[config.mk]
export PLATFORM = ihp-sg13g2
export DESIGN_NAME = rv32i_multicycle_ctrl
export DESIGN_NICKNAME = d
export VERILOG_FILES = /design/src/rtl/rv_ctrl_pkg.sv /design/src/rtl/rv_ctrl_timeout.sv /design/src/rtl/rv32i_multicycle_ctrl.sv
export SDC_FILE = /design/constraint.sdc
export NUM_CORES = 1
export LEC_CHECK = 0
export ABC_AREA = 1
export CORE_AREA = 20 20 83 86
export DETAILED_ROUTE_END_ITERATION = 10
export DIE_AREA = 0 0 103 106
export DONT_BUFFER_PORTS = 1
export GPL_ROUTABILITY_DRIVEN = 0
export PLACE_DENSITY_LB_ADDON = 0.08
export SLEW_MARGIN = 40
export SYNTH_ARGS = -nofsm -noshare
export SYNTH_HDL_FRONTEND = slang
export SYNTH_SLANG_ARGS = --single-unit
[constraint.sdc]
create_clock -name clk -period 2.7 [get_ports clk]
set_clock_uncertainty 0.05 [all_clocks]
set_input_delay 0.54 -clock clk [delete_from_list [all_inputs] [get_ports clk]]
set_output_delay 0.54 -clock clk [all_outputs]
set_load 0.02 [all_outputs]
[src/rtl/rv_ctrl_pkg.sv]
// Shared definitions for the RV32I multi-cycle control FSM: state codes,
// opcodes, instruction classes, trap causes and the legality decode.
package rv_ctrl_pkg;

  localparam logic [2:0] ST_IDLE   = 3'd0;
  localparam logic [2:0] ST_FETCH  = 3'd1;
  localparam logic [2:0] ST_DECODE = 3'd2;
  localparam logic [2:0] ST_EXEC   = 3'd3;
  localparam logic [2:0] ST_MEM    = 3'd4;
  localparam logic [2:0] ST_WB     = 3'd5;
  localparam logic [2:0] ST_TRAP   = 3'd6;

  localparam logic [6:0] OPC_LOAD  = 7'b0000011;
  localparam logic [6:0] OPC_OPIMM = 7'b0010011;
  localparam logic [6:0] OPC_STORE = 7'b0100011;
  localparam logic [6:0] OPC_OP    = 7'b0110011;

  localparam logic [1:0] CAUSE_ILLEGAL = 2'b01;
  localparam logic [1:0] CAUSE_TIMEOUT = 2'b10;

  typedef enum logic [1:0] {
    CLS_LOAD  = 2'd0,
    CLS_OPIMM = 2'd1,
    CLS_STORE = 2'd2,
    CLS_OP    = 2'd3
  } cls_t;

  // Loads allow byte/half/word and their unsigned variants; stores only b/h/w.
  function automatic logic is_legal(input logic [6:0] opcode, input logic [2:0] funct3);
    case (opcode)
      OPC_LOAD:          is_legal = (funct3 != 3'b011) && (funct3 != 3'b110) && (funct3 != 3'b111);
      OPC_OPIMM, OPC_OP: is_legal = 1'b1;
      OPC_STORE:         is_legal = (funct3[2] == 1'b0) && (funct3[1:0] != 2'b11);
      default:           is_legal = 1'b0;
    endcase
  endfunction

  function automatic cls_t opcode_class(input logic [6:0] opcode);
    case (opcode)
      OPC_LOAD:  opcode_class = CLS_LOAD;
      OPC_OPIMM: opcode_class = CLS_OPIMM;
      OPC_STORE: opcode_class = CLS_STORE;
      default:   opcode_class = CLS_OP;
    endcase
  endfunction

endpackage

[src/rtl/rv_ctrl_timeout.sv]
// Saturating memory wait counter; expired fires on the wait cycle that
// brings the count up to MEM_TIMEOUT.
module rv_ctrl_timeout #(
  parameter int MEM_TIMEOUT = 15,
  parameter int TO_W        = 4
) (
  input  logic clk,
  input  logic rst,
  input  logic clear,
  input  logic inc,
  output logic expired
);

  localparam logic [TO_W-1:0] LIMIT = TO_W'(MEM_TIMEOUT);
  localparam logic [TO_W-1:0] LAST  = TO_W'(MEM_TIMEOUT - 1);

  logic [TO_W-1:0] cnt;

  always_ff @(posedge clk or posedge rst) begin
    if (rst) begin
      cnt <= '0;
    end else if (clear) begin
      cnt <= '0;
    end else if (inc && (cnt != LIMIT)) begin
      cnt <= cnt + TO_W'(1);
    end
  end

  assign expired = inc && (cnt >= LAST);

endmodule

[src/rtl/rv32i_multicycle_ctrl.sv]
// Multi-cycle control FSM for the RV32I LOAD/OP-IMM/STORE/OP subset.
// Optional performance counters are enabled by defining RV_CTRL_PERF_CNT_EN.
module rv32i_multicycle_ctrl
  import rv_ctrl_pkg::*;
#(
  parameter int MEM_TIMEOUT = 15,
  parameter int TO_W        = 4
`ifdef RV_CTRL_PERF_CNT_EN
  , parameter int CNT_W     = 32
`endif
) (
  input  logic             clk,
  input  logic             rst,
  input  logic             en,
  input  logic [6:0]       opcode,
  input  logic [2:0]       funct3,
  input  logic             rd_zero,
  input  logic             mem_ready,
  output logic             mem_req,
  output logic             mem_we,
  output logic             addr_sel,
  output logic             ir_we,
  output logic             alu_en,
  output logic             alu_src_imm,
  output logic             wb_sel,
  output logic             rf_we,
  output logic             pc_we,
  output logic             trap,
  output logic [1:0]       trap_cause,
  output logic             busy
`ifdef RV_CTRL_PERF_CNT_EN
  , output logic [CNT_W-1:0] cyc_cnt
  , output logic [CNT_W-1:0] ret_cnt
`endif
);

  logic [2:0] state;
  logic [2:0] state_nxt;
  logic [1:0] cause_nxt;
  cls_t       cls;
  logic       to_clear;
  logic       to_inc;
  logic       to_expired;
  logic       in_mem;
  logic       is_store;

  rv_ctrl_timeout #(
    .MEM_TIMEOUT(MEM_TIMEOUT),
    .TO_W       (TO_W)
  ) u_timeout (
    .clk    (clk),
    .rst    (rst),
    .clear  (to_clear),
    .inc    (to_inc),
    .expired(to_expired)
  );

  assign in_mem   = (state == ST_MEM);
  assign is_store = (cls == CLS_STORE);
  assign to_inc   = ((state == ST_FETCH) || in_mem) && !mem_ready;
  // Any state change clears the counter, which covers every entry to FETCH or MEM.
  assign to_clear = (state_nxt != state);

  always_comb begin
    state_nxt = state;
    cause_nxt = CAUSE_ILLEGAL;
    case (state)
      ST_IDLE:   if (en) state_nxt = ST_FETCH;
      ST_FETCH: begin
        if (mem_ready) begin
          state_nxt = ST_DECODE;
        end else if (to_expired) begin
          state_nxt = ST_TRAP;
          cause_nxt = CAUSE_TIMEOUT;
        end
      end
      ST_DECODE: state_nxt = is_legal(opcode, funct3) ? ST_EXEC : ST_TRAP;
      ST_EXEC:   state_nxt = ((cls == CLS_LOAD) || is_store) ? ST_MEM : ST_WB;
      ST_MEM: begin
        if (mem_ready) begin
          if (is_store) state_nxt = en ? ST_FETCH : ST_IDLE;
          else          state_nxt = ST_WB;
        end else if (to_expired) begin
          state_nxt = ST_TRAP;
          cause_nxt = CAUSE_TIMEOUT;
        end
      end
      ST_WB:     state_nxt = en ? ST_FETCH : ST_IDLE;
      ST_TRAP:   state_nxt = ST_TRAP;
      default:   state_nxt = ST_IDLE;
    endcase
  end

  always_ff @(posedge clk or posedge rst) begin
    if (rst) begin
      state      <= ST_IDLE;
      cls        <= CLS_LOAD;
      trap       <= 1'b0;
      trap_cause <= 2'b00;
    end else begin
      state <= state_nxt;
      if (state == ST_DECODE) cls <= opcode_class(opcode);
      if ((state_nxt == ST_TRAP) && (state != ST_TRAP)) begin
        trap       <= 1'b1;
        trap_cause <= cause_nxt;
      end
    end
  end

  assign mem_req     = (state == ST_FETCH) || in_mem;
  assign mem_we      = in_mem && is_store;
  assign addr_sel    = in_mem;
  assign ir_we       = (state == ST_FETCH) && mem_ready;
  assign alu_en      = (state == ST_EXEC);
  assign alu_src_imm = (state == ST_EXEC) && (cls != CLS_OP);
  assign wb_sel      = (state == ST_WB) && (cls == CLS_LOAD);
  assign rf_we       = (state == ST_WB) && !rd_zero;
  assign pc_we       = (state == ST_WB) || (in_mem && is_store && mem_ready);
  assign busy        = (state != ST_IDLE) && (state != ST_TRAP);

`ifdef RV_CTRL_PERF_CNT_EN
  always_ff @(posedge clk or posedge rst) begin
    if (rst) begin
      cyc_cnt <= '0;
      ret_cnt <= '0;
    end else if (state != ST_TRAP) begin
      if (busy)  cyc_cnt <= cyc_cnt + CNT_W'(1);
      if (pc_we) ret_cnt <= ret_cnt + CNT_W'(1);
    end
  end
`endif

endmodule

==> results.md, run 1 <==
* Drt wl/cell at 23.2 um
* Int Power at 0.386 mW
* Initial drt markers at 36
* Logic pwr share at 0.374
* Sequential fraction of the synthesis area at 0.403
* Starting Density at 0.387
* CTS tree: done
* Largest cells by area after synthesis: dfrbpq_1 (40%), nand2_1 (11%), nor2_1 (9.5%)
* Slew headroom at 0.871
* # port buffers at 0
* Worst-path cell chain: inv_2 > nand2_1 > nor2_1 > inv_1 > nor3_1
* Largest net degree at the start of global routing at 9
* Status: completed
* Flop pwr share at 0.532
* Minimum clock period at 1.57 ns
* Yosys cell types at 19
* WS Path Type: flop to output port
* Largest area contributor in the netlist: dfrbpq_1
* Placed insts at 118
* Net Count, Synth at 132
* Vias in the first global route at 713
* Non-Filler Instances at 121
* Die width at 103 um
* Post-DP HPWL at 2420 um
* Yosys synthesis warning count at 1
* Number of max-fanout violations in the final report at 0
* CP bufs+invs at 2
* Worst-margin pin slew at 0.325 ns
* Switching share of power at 0.379
* Number of well taps at 0
* DIE HEIGHT at 106 um
* CTS H-Tree Depth at 1
* Nets at 138
* Commonest non-fill, non-tap cell in the layout: nand2_1
* Number of routed nets with antenna violations at 0
* Syn Area/Cell at 12.5 um2
* Commonest cells after routing, fill and taps aside: nand2_1 (23), nor2_1 (19), inv_1 (15)
* Max VDD drop at 2030 uV
* Post-Route WL at 2810 um
* Via-per-instance ratio at 5.71
* Clock-pin slew on the worst setup and hold paths at 0.07 ns
* Hold Vio Cnt, Final at 0
* Initial antenna violation count at 0
* Hold Crit Class: flop to flop
* CP top delay family: simple AND/OR/NAND/NOR gates
* RSZ-0062 raised after global routing: no
* Slowest stage cell, crit path: nor3_1
* DRC at 0
* CP Max Fanout at 7
* N_diodes at 0
* Max Fclk at 0.639 GHz
* Power Dens Cells at 416 nW/um2
* Cts hold-fix bufs at 0
* NetSw at 0.236 mW
* Register bit total from synthesis at 12
* Final Cycle Share at 0.580
* First-pass GRT wire length at 4420 um
* Endpoints failing setup at 0
* WP data arrival at 0.98 ns
* Fin area at 1490 um2
* Gate Count Post-Synth at 117
* Max cap viols at 0
* Core area at 3770 um2
* CP Capture Type: output port
* Clock Latency Late Sink at 0.17 ns
* Max-slew violations at 0
* DR vias at 691
* CTS Buf Count at 3
* Number of setup buffers added after CTS at 0
* Synth top area share at 0.403
* Startpoint types: flop
* Layout cell share with drive strength beyond 1 at 0.132
* Layout area overhead at 2.36%
* Root Driver: buf_2
* Mapped Area at 1460 um2
* Resized cells post-CTS at 0
* Total grt overflow at 0
* Sink Count at 12
* Leak at 143 nW
* Max incr delay on CP at 0.27 ns
* Router iterations before antenna repair at 4
* # IOs at 28
* Maximum clock insertion buffer count at 2
* Placed inst area at 1470 um2
* Setup TNS at 0 ns
* Die area at 10900 um2
* Clock share of power at 0.094
* Gr usage total at 0.0379
* # rows at 16
* CP required at 2.11 ns
[worst paths after layout]
check,startpoint,end,slack [ns],cells after the start
setup / recovery,state[1],wb_sel,1.13,5
hold / removal,u_timeout.cnt[3],u_timeout.cnt[3],0.28,2
hold reg to reg,u_timeout.cnt[3],u_timeout.cnt[3],0.28,2
min in group asynchronous,rst,u_timeout.cnt[0],0.54,1
max in group asynchronous,rst,trap_cause[0],1.73,2
setup reg to reg,state[2],trap_cause[0],1.34,9
[worst reg2reg max path, stage delays in order, from the launching register on]
cell      delay, ns
dfrbpq_1       0.29
inv_8          0.05
nand3_1        0.15
nor2_1         0.26
nor2b_1        0.09
nor2b_1        0.09
inv_2          0.03
nand3_1        0.13
nand2_1        0.06
nand2_1        0.04
[cells in the mapped netlist, drive strengths merged]
master and count:
nor3 9, dfrbpq 12, nand2 28, nand3b 1, nor4 1, nor2 21
nand2b 3, nand3 11, nor2b 5, a21oi 4, o21ai 2, a22oi 2
inv 18
[state kept, by name, summed over array words and instances (netlist names)]
register and count:
trap 1, trap_cause 2, state 3, cls 2, u_timeout.cnt 4
[area by class of cell]
type                       instances  area [um2]
fill                             265        2280
multi-input combinational         87         757
sequential                        12         588
inverter                          18         114
clock buffer                       3        27.2
timing repair buffer               1        7.26
[power groups by stage]
stage / clock, mW / combinational [mW] / sequential [mW]
final: 0.0585 / 0.232 / 0.331
after global routing: 0.0681 / 0.266 / 0.333
after CTS: 0.0625 / 0.236 / 0.331
after detailed placement: 0 / 0.236 / 0.336
after global placement: 0 / 0.236 / 0.336
after floorplan: 0 / 0.192 / 0.328
[metal layers]
layer / up-vias / global-route usage / wire (um)
Metal1: 390 / - / -
Metal2: 301 / 0.0906 / 1470
Metal3: 0 / 0.0645 / 1340
Metal4: 0 / 0 / 0
Metal5: - / 0 / 0
[metrics by stage]
step / util / setup WS [ns] / power, mW / hold slack [ns]
2_1_floorplan: - / 1.24 / 0.520 / 0.241
3_5_place_dp: 0.388 / 1.18 / 0.572 / 0.266
5_1_grt: 0.396 / 1.02 / 0.668 / 0.299
3_3_place_gp: 0.388 / 1.18 / 0.572 / 0.273
4_1_cts: 0.396 / 1.10 / 0.629 / 0.290
6_report: 0.396 / 1.13 / 0.621 / 0.281
[cell families after synthesis]
logic type | count (synthesis) | share of synthesized area
AOI/OAI and AO/OA | 8 | 0.0522
buffers and inverters | 18 | 0.0784
DFF | 12 | 0.403
and+or+nand+nor | 79 | 0.466
(Power assumes the default switching activity.)
==> run 2, diff against run 1 <==
- ABC_AREA: 1 -> 0
- CORE_AREA: 20 20 83 86 -> default
- CORE_MARGIN: default -> 20
- CORE_UTILIZATION: default -> 40
- DIE_AREA: 0 0 103 106 -> default
- clock period: 2.7 -> 1.6 ns (I/O delays scaled with it)
==> run 2 against run 1 <==
Global-route usage rose by 0.37 points; core utilization grew 3.0 points; first-iteration DRC count rose by 50%; sequential power up 83%; flip-flop and latch count unchanged; worst hold slack lost 0.042 ns; via count grew 6.8%; count of clock-buffer cells in the layout did not move; critical path type unchanged; largest cell class unchanged; largest power group unchanged.
==> results.md, run 2 <==
* Layout cell share with drive strength beyond 1 at 0.0526
* Total grt overflow at 0
* Commonest non-fill, non-tap cell in the layout: o21ai_1
* Maximum clock insertion buffer count at 2
* Worst-margin pin slew at 0.271 ns
* Layout area overhead at -3.74%
* Nets at 131
* Slew headroom at 0.892
* WS Path Type: flop to output port
* Resized cells post-CTS at 0
* Startpoint types: flop
* Root Driver: buf_2
* Top flop regs: u_timeout.cnt x4, state x3
* Power Dens Cells at 813 nW/um2
* Net Count, Synth at 123
* Core area at 3510 um2
* # port buffers at 0
* Power consumption at 1.22 mW
* Ys flop type: dfrbpq_1
* Max cap viols at 0
* Gr usage total at 0.0416
* Largest area contributor in the netlist: dfrbpq_1
* Gate Count Post-Synth at 108
* DR vias at 738
* RSZ-0062 raised after global routing: no
* Commonest cells after routing, fill and taps aside: o21ai_1 (16), dfrbpq_1 (12), inv_1 (10)
* Commonest cells in the netlist: o21ai_1 (16), dfrbpq_1 (12), inv_1 (10)
* Most frequent cell after synthesis: o21ai_1
* Minimum clock period at 1.38 ns
* DIE HEIGHT at 102 um
* Largest net degree at the start of global routing at 11
* Syn Area/Cell at 14.4 um2
* Finished Core Util at 0.426
* Sequential fraction of the synthesis area at 0.379
* Hold Crit Class: primary input to flop
* CTS tree: done
* CP required at 1.23 ns
* Starting Density at 0.442
* Hold Vio Cnt, Final at 0
* Final Cycle Share at 0.862
* Leak at 126 nW
* # IOs at 28
* CTS Buf Count at 3
* Setup TNS at 0 ns
* Clock Latency Late Sink at 0.18 ns
* Largest register FFs at 4
* Number of well taps at 0
* Post-Route WL at 3060 um
* Initial drt markers at 54
* Reg with most FFs: u_timeout.cnt
* Hold slack final at 0.239 ns
* Yosys cell types at 24
* Endpoints failing setup at 0
* Max VDD drop at 6140 uV
* Final-layout fill cell count at 243
* Vias in the first global route at 770
* Initial antenna violation count at 0
* Sink Count at 12
* Mapped Area at 1550 um2
* Post-DP HPWL at 2510 um
* Die width at 102 um
* WP data arrival at 1.01 ns
* CP Capture Type: output port
* Drt wl/cell at 26.9 um
* Clock-pin slew on the worst setup and hold paths at 0.08 ns
* Largest cells by area after synthesis: dfrbpq_1 (38%), o21ai_1 (9.3%), buf_16 (5.8%)
* Number of routed nets with antenna violations at 0
* CTS H-Tree Depth at 1
* Number of setup buffers added after CTS at 0
* Register bit total from synthesis at 12
* Status: completed
* CP Max Fanout at 7
* Cts hold-fix bufs at 0
* Die area at 10500 um2
* Number of max-fanout violations in the final report at 0
* N_diodes at 0
* First-pass GRT wire length at 4820 um
* Max Fclk at 0.725 GHz
* Via-per-instance ratio at 6.47
* # rows at 15
* Max-slew violations at 0
* Synth top area share at 0.379
* Router iterations before antenna repair at 4
* Yosys synthesis warning count at 1
* DRC at 0
-- run 2: changes by cell type after synthesis, sizes merged, moves of 3 or more --
cell and delta:
nor2 -15, inv -8, buf +5, nand3 -6, a22oi +3, nand2b +4
and2 +3, nand2 -20, or2 +3, o21ai +14
-- run 2: final timing paths --
path	slack, ns	startpoint	cells after the start	to
setup / recovery	0.22	state[0]	4	wb_sel
hold / removal	0.24	opcode[4]	2	cls[0]
setup reg to reg	0.38	state[1]	6	u_timeout.cnt[2]
hold reg to reg	0.29	u_timeout.cnt[3]	2	u_timeout.cnt[3]
max in group asynchronous	0.88	rst	2	trap
min in group asynchronous	0.30	rst	1	cls[0]
-- run 2: critical path, cell delays in order, from the launching register on --
cell and delay [ns]:
dfrbpq_1 0.26, nor2b_1 0.20, nand2_1 0.13, nor3_1 0.09, buf_1 0.14
-- run 2: routing by layer --
layer | vias to the layer above | track usage | wire length (um)
Metal5 | - | 0 | 0
Metal4 | 0 | 0 | 33
Metal3 | 8 | 0.0667 | 1320
Metal2 | 336 | 0.104 | 1710
Metal1 | 394 | - | -
-- run 2: logic make-up after synthesis --
logic type | count (synthesis) | share of synthesized area
and+or+nand+nor | 52 | 0.310
AOI/OAI and AO/OA | 28 | 0.174
xor gates and xnor gates | 1 | 0.00935
DFF | 12 | 0.379
buffers and inverters | 15 | 0.129
-- run 2: report_power, final --
part           internal (mW)  switching [mW]
Combinational          0.179           0.325
Clock                 0.0378          0.0660
Sequential             0.527          0.0806
-- run 2: per-stage QoR --
stage	instance area [um2]	worst slack [ns]	cells
global placement	1470	0.291	111
finish	1500	0.221	114
floorplan	1550	0.375	108
CTS	1500	0.206	114
global route	1500	0.130	114
detailed placement	1470	0.283	111
-- run 2: final cells by class --
class / instances / area (um2) / area share
multi-input cells: 81 / 766 / 0.512
flip-flops and latches: 12 / 588 / 0.393
repair buffers: 8 / 59.9 / 0.0400
inverters: 10 / 54.4 / 0.0364
clock buffers: 3 / 27.2 / 0.0182
==> run 3, diff against run 2 <==
- PLACE_DENSITY: default -> 0.53
- PLACE_DENSITY_LB_ADDON: 0.08 -> default
==> run 3 against run 2 <==
Die area stayed put; critical path depth stayed put; worst hold slack better by 0.013 ns; worst setup slack worse by 0.0095 ns; count of clock-buffer cells in the layout stayed put; register-to-register slack worse by 0.03 ns.
==> results.md, run 3 (synthesis gave the netlist of run 2 again) <==
* N_diodes at 0
* # IOs at 28
* Slew headroom at 0.880
* Die area at 10500 um2
* Hold Crit Class: primary input to flop
* Post-Route WL at 3200 um
* Router iterations before antenna repair at 4
* Power consumption at 1.21 mW
* FF-to-FF End: u_timeout.cnt[2]
* Final-layout fill cell count at 236
* Drt wl/cell at 28.1 um
* Resized cells post-CTS at 0
* Commonest non-fill, non-tap cell in the layout: o21ai_1
* Startpoint types: flop
* R2R depth at 6
* Final Cycle Share at 0.868
* Hold slack final at 0.253 ns
* Top flop regs: u_timeout.cnt x4, state x3
* Max-slew violations at 0
* CTS H-Tree Depth at 1
* Clock-pin slew on the worst setup and hold paths at 0.07 ns
* Worst-margin pin slew at 0.300 ns
* Via-per-instance ratio at 6.33
* Leak at 128 nW
* CP bufs+invs at 1
* Non-Filler Instances at 114
* CTS Buf Count at 3
* Largest register FFs at 4
* Die width at 102 um
* First-pass GRT wire length at 5160 um
* Setup TNS at 0 ns
* Starting Density at 0.442
* CP Max Fanout at 7
* Maximum clock insertion buffer count at 2
* CP top delay family: simple AND/OR/NAND/NOR gates
* Power Dens Cells at 811 nW/um2
* WS Path Type: flop to output port
* Total grt overflow at 0
* R2R Path Start: state[1]
* Clock Latency Late Sink at 0.16 ns
* Placed insts at 111
* Number of max-fanout violations in the final report at 0
* Worst-path cell chain: nor2b_1 > nand2_1 > nor3_1 > buf_1
* Slowest stage cell, crit path: dfrbpq_1
* Initial drt markers at 37
* WP depth at 4
* Sink Count at 12
* # rows at 15
* DIE HEIGHT at 102 um
* Root Driver: buf_2
* Core area at 3510 um2
* Max cap viols at 0
* Number of routed nets with antenna violations at 0
* R2R Setup Slk at 0.35 ns
* Layout area overhead at -3.86%
* Commonest cells after routing, fill and taps aside: o21ai_1 (16), dfrbpq_1 (12), inv_1 (10)
* Cts hold-fix bufs at 0
* Minimum clock period at 1.39 ns
* Max VDD drop at 3630 uV
* Max Fclk at 0.720 GHz
* # port buffers at 0
* Number of setup buffers added after CTS at 0
* CP required at 1.23 ns
* Hold Vio Cnt, Final at 0
* Placed inst area at 1470 um2
* DRC at 0
* Initial antenna violation count at 0
* WP data arrival at 1.02 ns
* CP Capture Type: output port
* Post-DP HPWL at 2690 um
* CTS tree: done
* Setup crit start: state[0]
* FF/Latch Area at 588 um2
* Vias in the first global route at 768
* Gr usage total at 0.0447
* Critical Path End: wb_sel
* RSZ-0062 raised after global routing: no
* Number of well taps at 0
* Largest net degree at the start of global routing at 11
* Max incr delay on CP at 0.27 ns
* Fin area at 1490 um2
* Nets at 131
* Area of the multi-input gates at 766 um2
* DR vias at 722
* Layout cell share with drive strength beyond 1 at 0.0439
* Endpoints failing setup at 0
* Reg with most FFs: u_timeout.cnt
* Status: completed
run 3: worst register-to-register path, delay by kind of cell, from the launching register on:
family | cells | stage delay [ns]
simple gates | 2 | 0.28
compound gates | 3 | 0.35
buf+inv | 1 | 0.15
flops | 1 | 0.29
run 3: stage by stage:
stage | setup WS [ns] | util
after global routing | 0.0838 | 0.425
final | 0.212 | 0.425
after CTS | 0.201 | 0.425
after detailed placement | 0.297 | 0.418
after global placement | 0.301 | 0.418
after floorplan | 0.375 | -
run 3: how the worst min path moves through the flow:
stage / slack [ns] / cells after the start / endpoint / startpoint
after floorplan: 0.24 / 2 / u_timeout.cnt[2] / u_timeout.cnt[2]
after global placement: 0.28 / 2 / u_timeout.cnt[2] / u_timeout.cnt[2]
after global routing: 0.25 / 2 / cls[0] / opcode[4]
final: 0.25 / 2 / cls[0] / opcode[4]
after CTS: 0.25 / 2 / cls[0] / opcode[4]
after detailed placement: 0.27 / 2 / u_timeout.cnt[3] / u_timeout.cnt[3]
run 3: power by group:
group	internal, mW	switching (mW)
Sequential	0.528	0.0848
Combinational	0.177	0.328
Clock	0.0375	0.0563
Total	0.742	0.469
run 3: final cells by class:
class	instances	share of cell area
inverter	10	0.0365
clock buffer	3	0.0182
multi-input combinational	81	0.513
sequential	12	0.394
timing repair buffer	8	0.0389
run 3: metal layers:
layer   track usage  up-vias  wire [um]
Metal1            -      394          -
Metal2        0.117      324       1830
Metal3       0.0684        4       1360
Metal4            0        0          4
Metal5            0        -          0
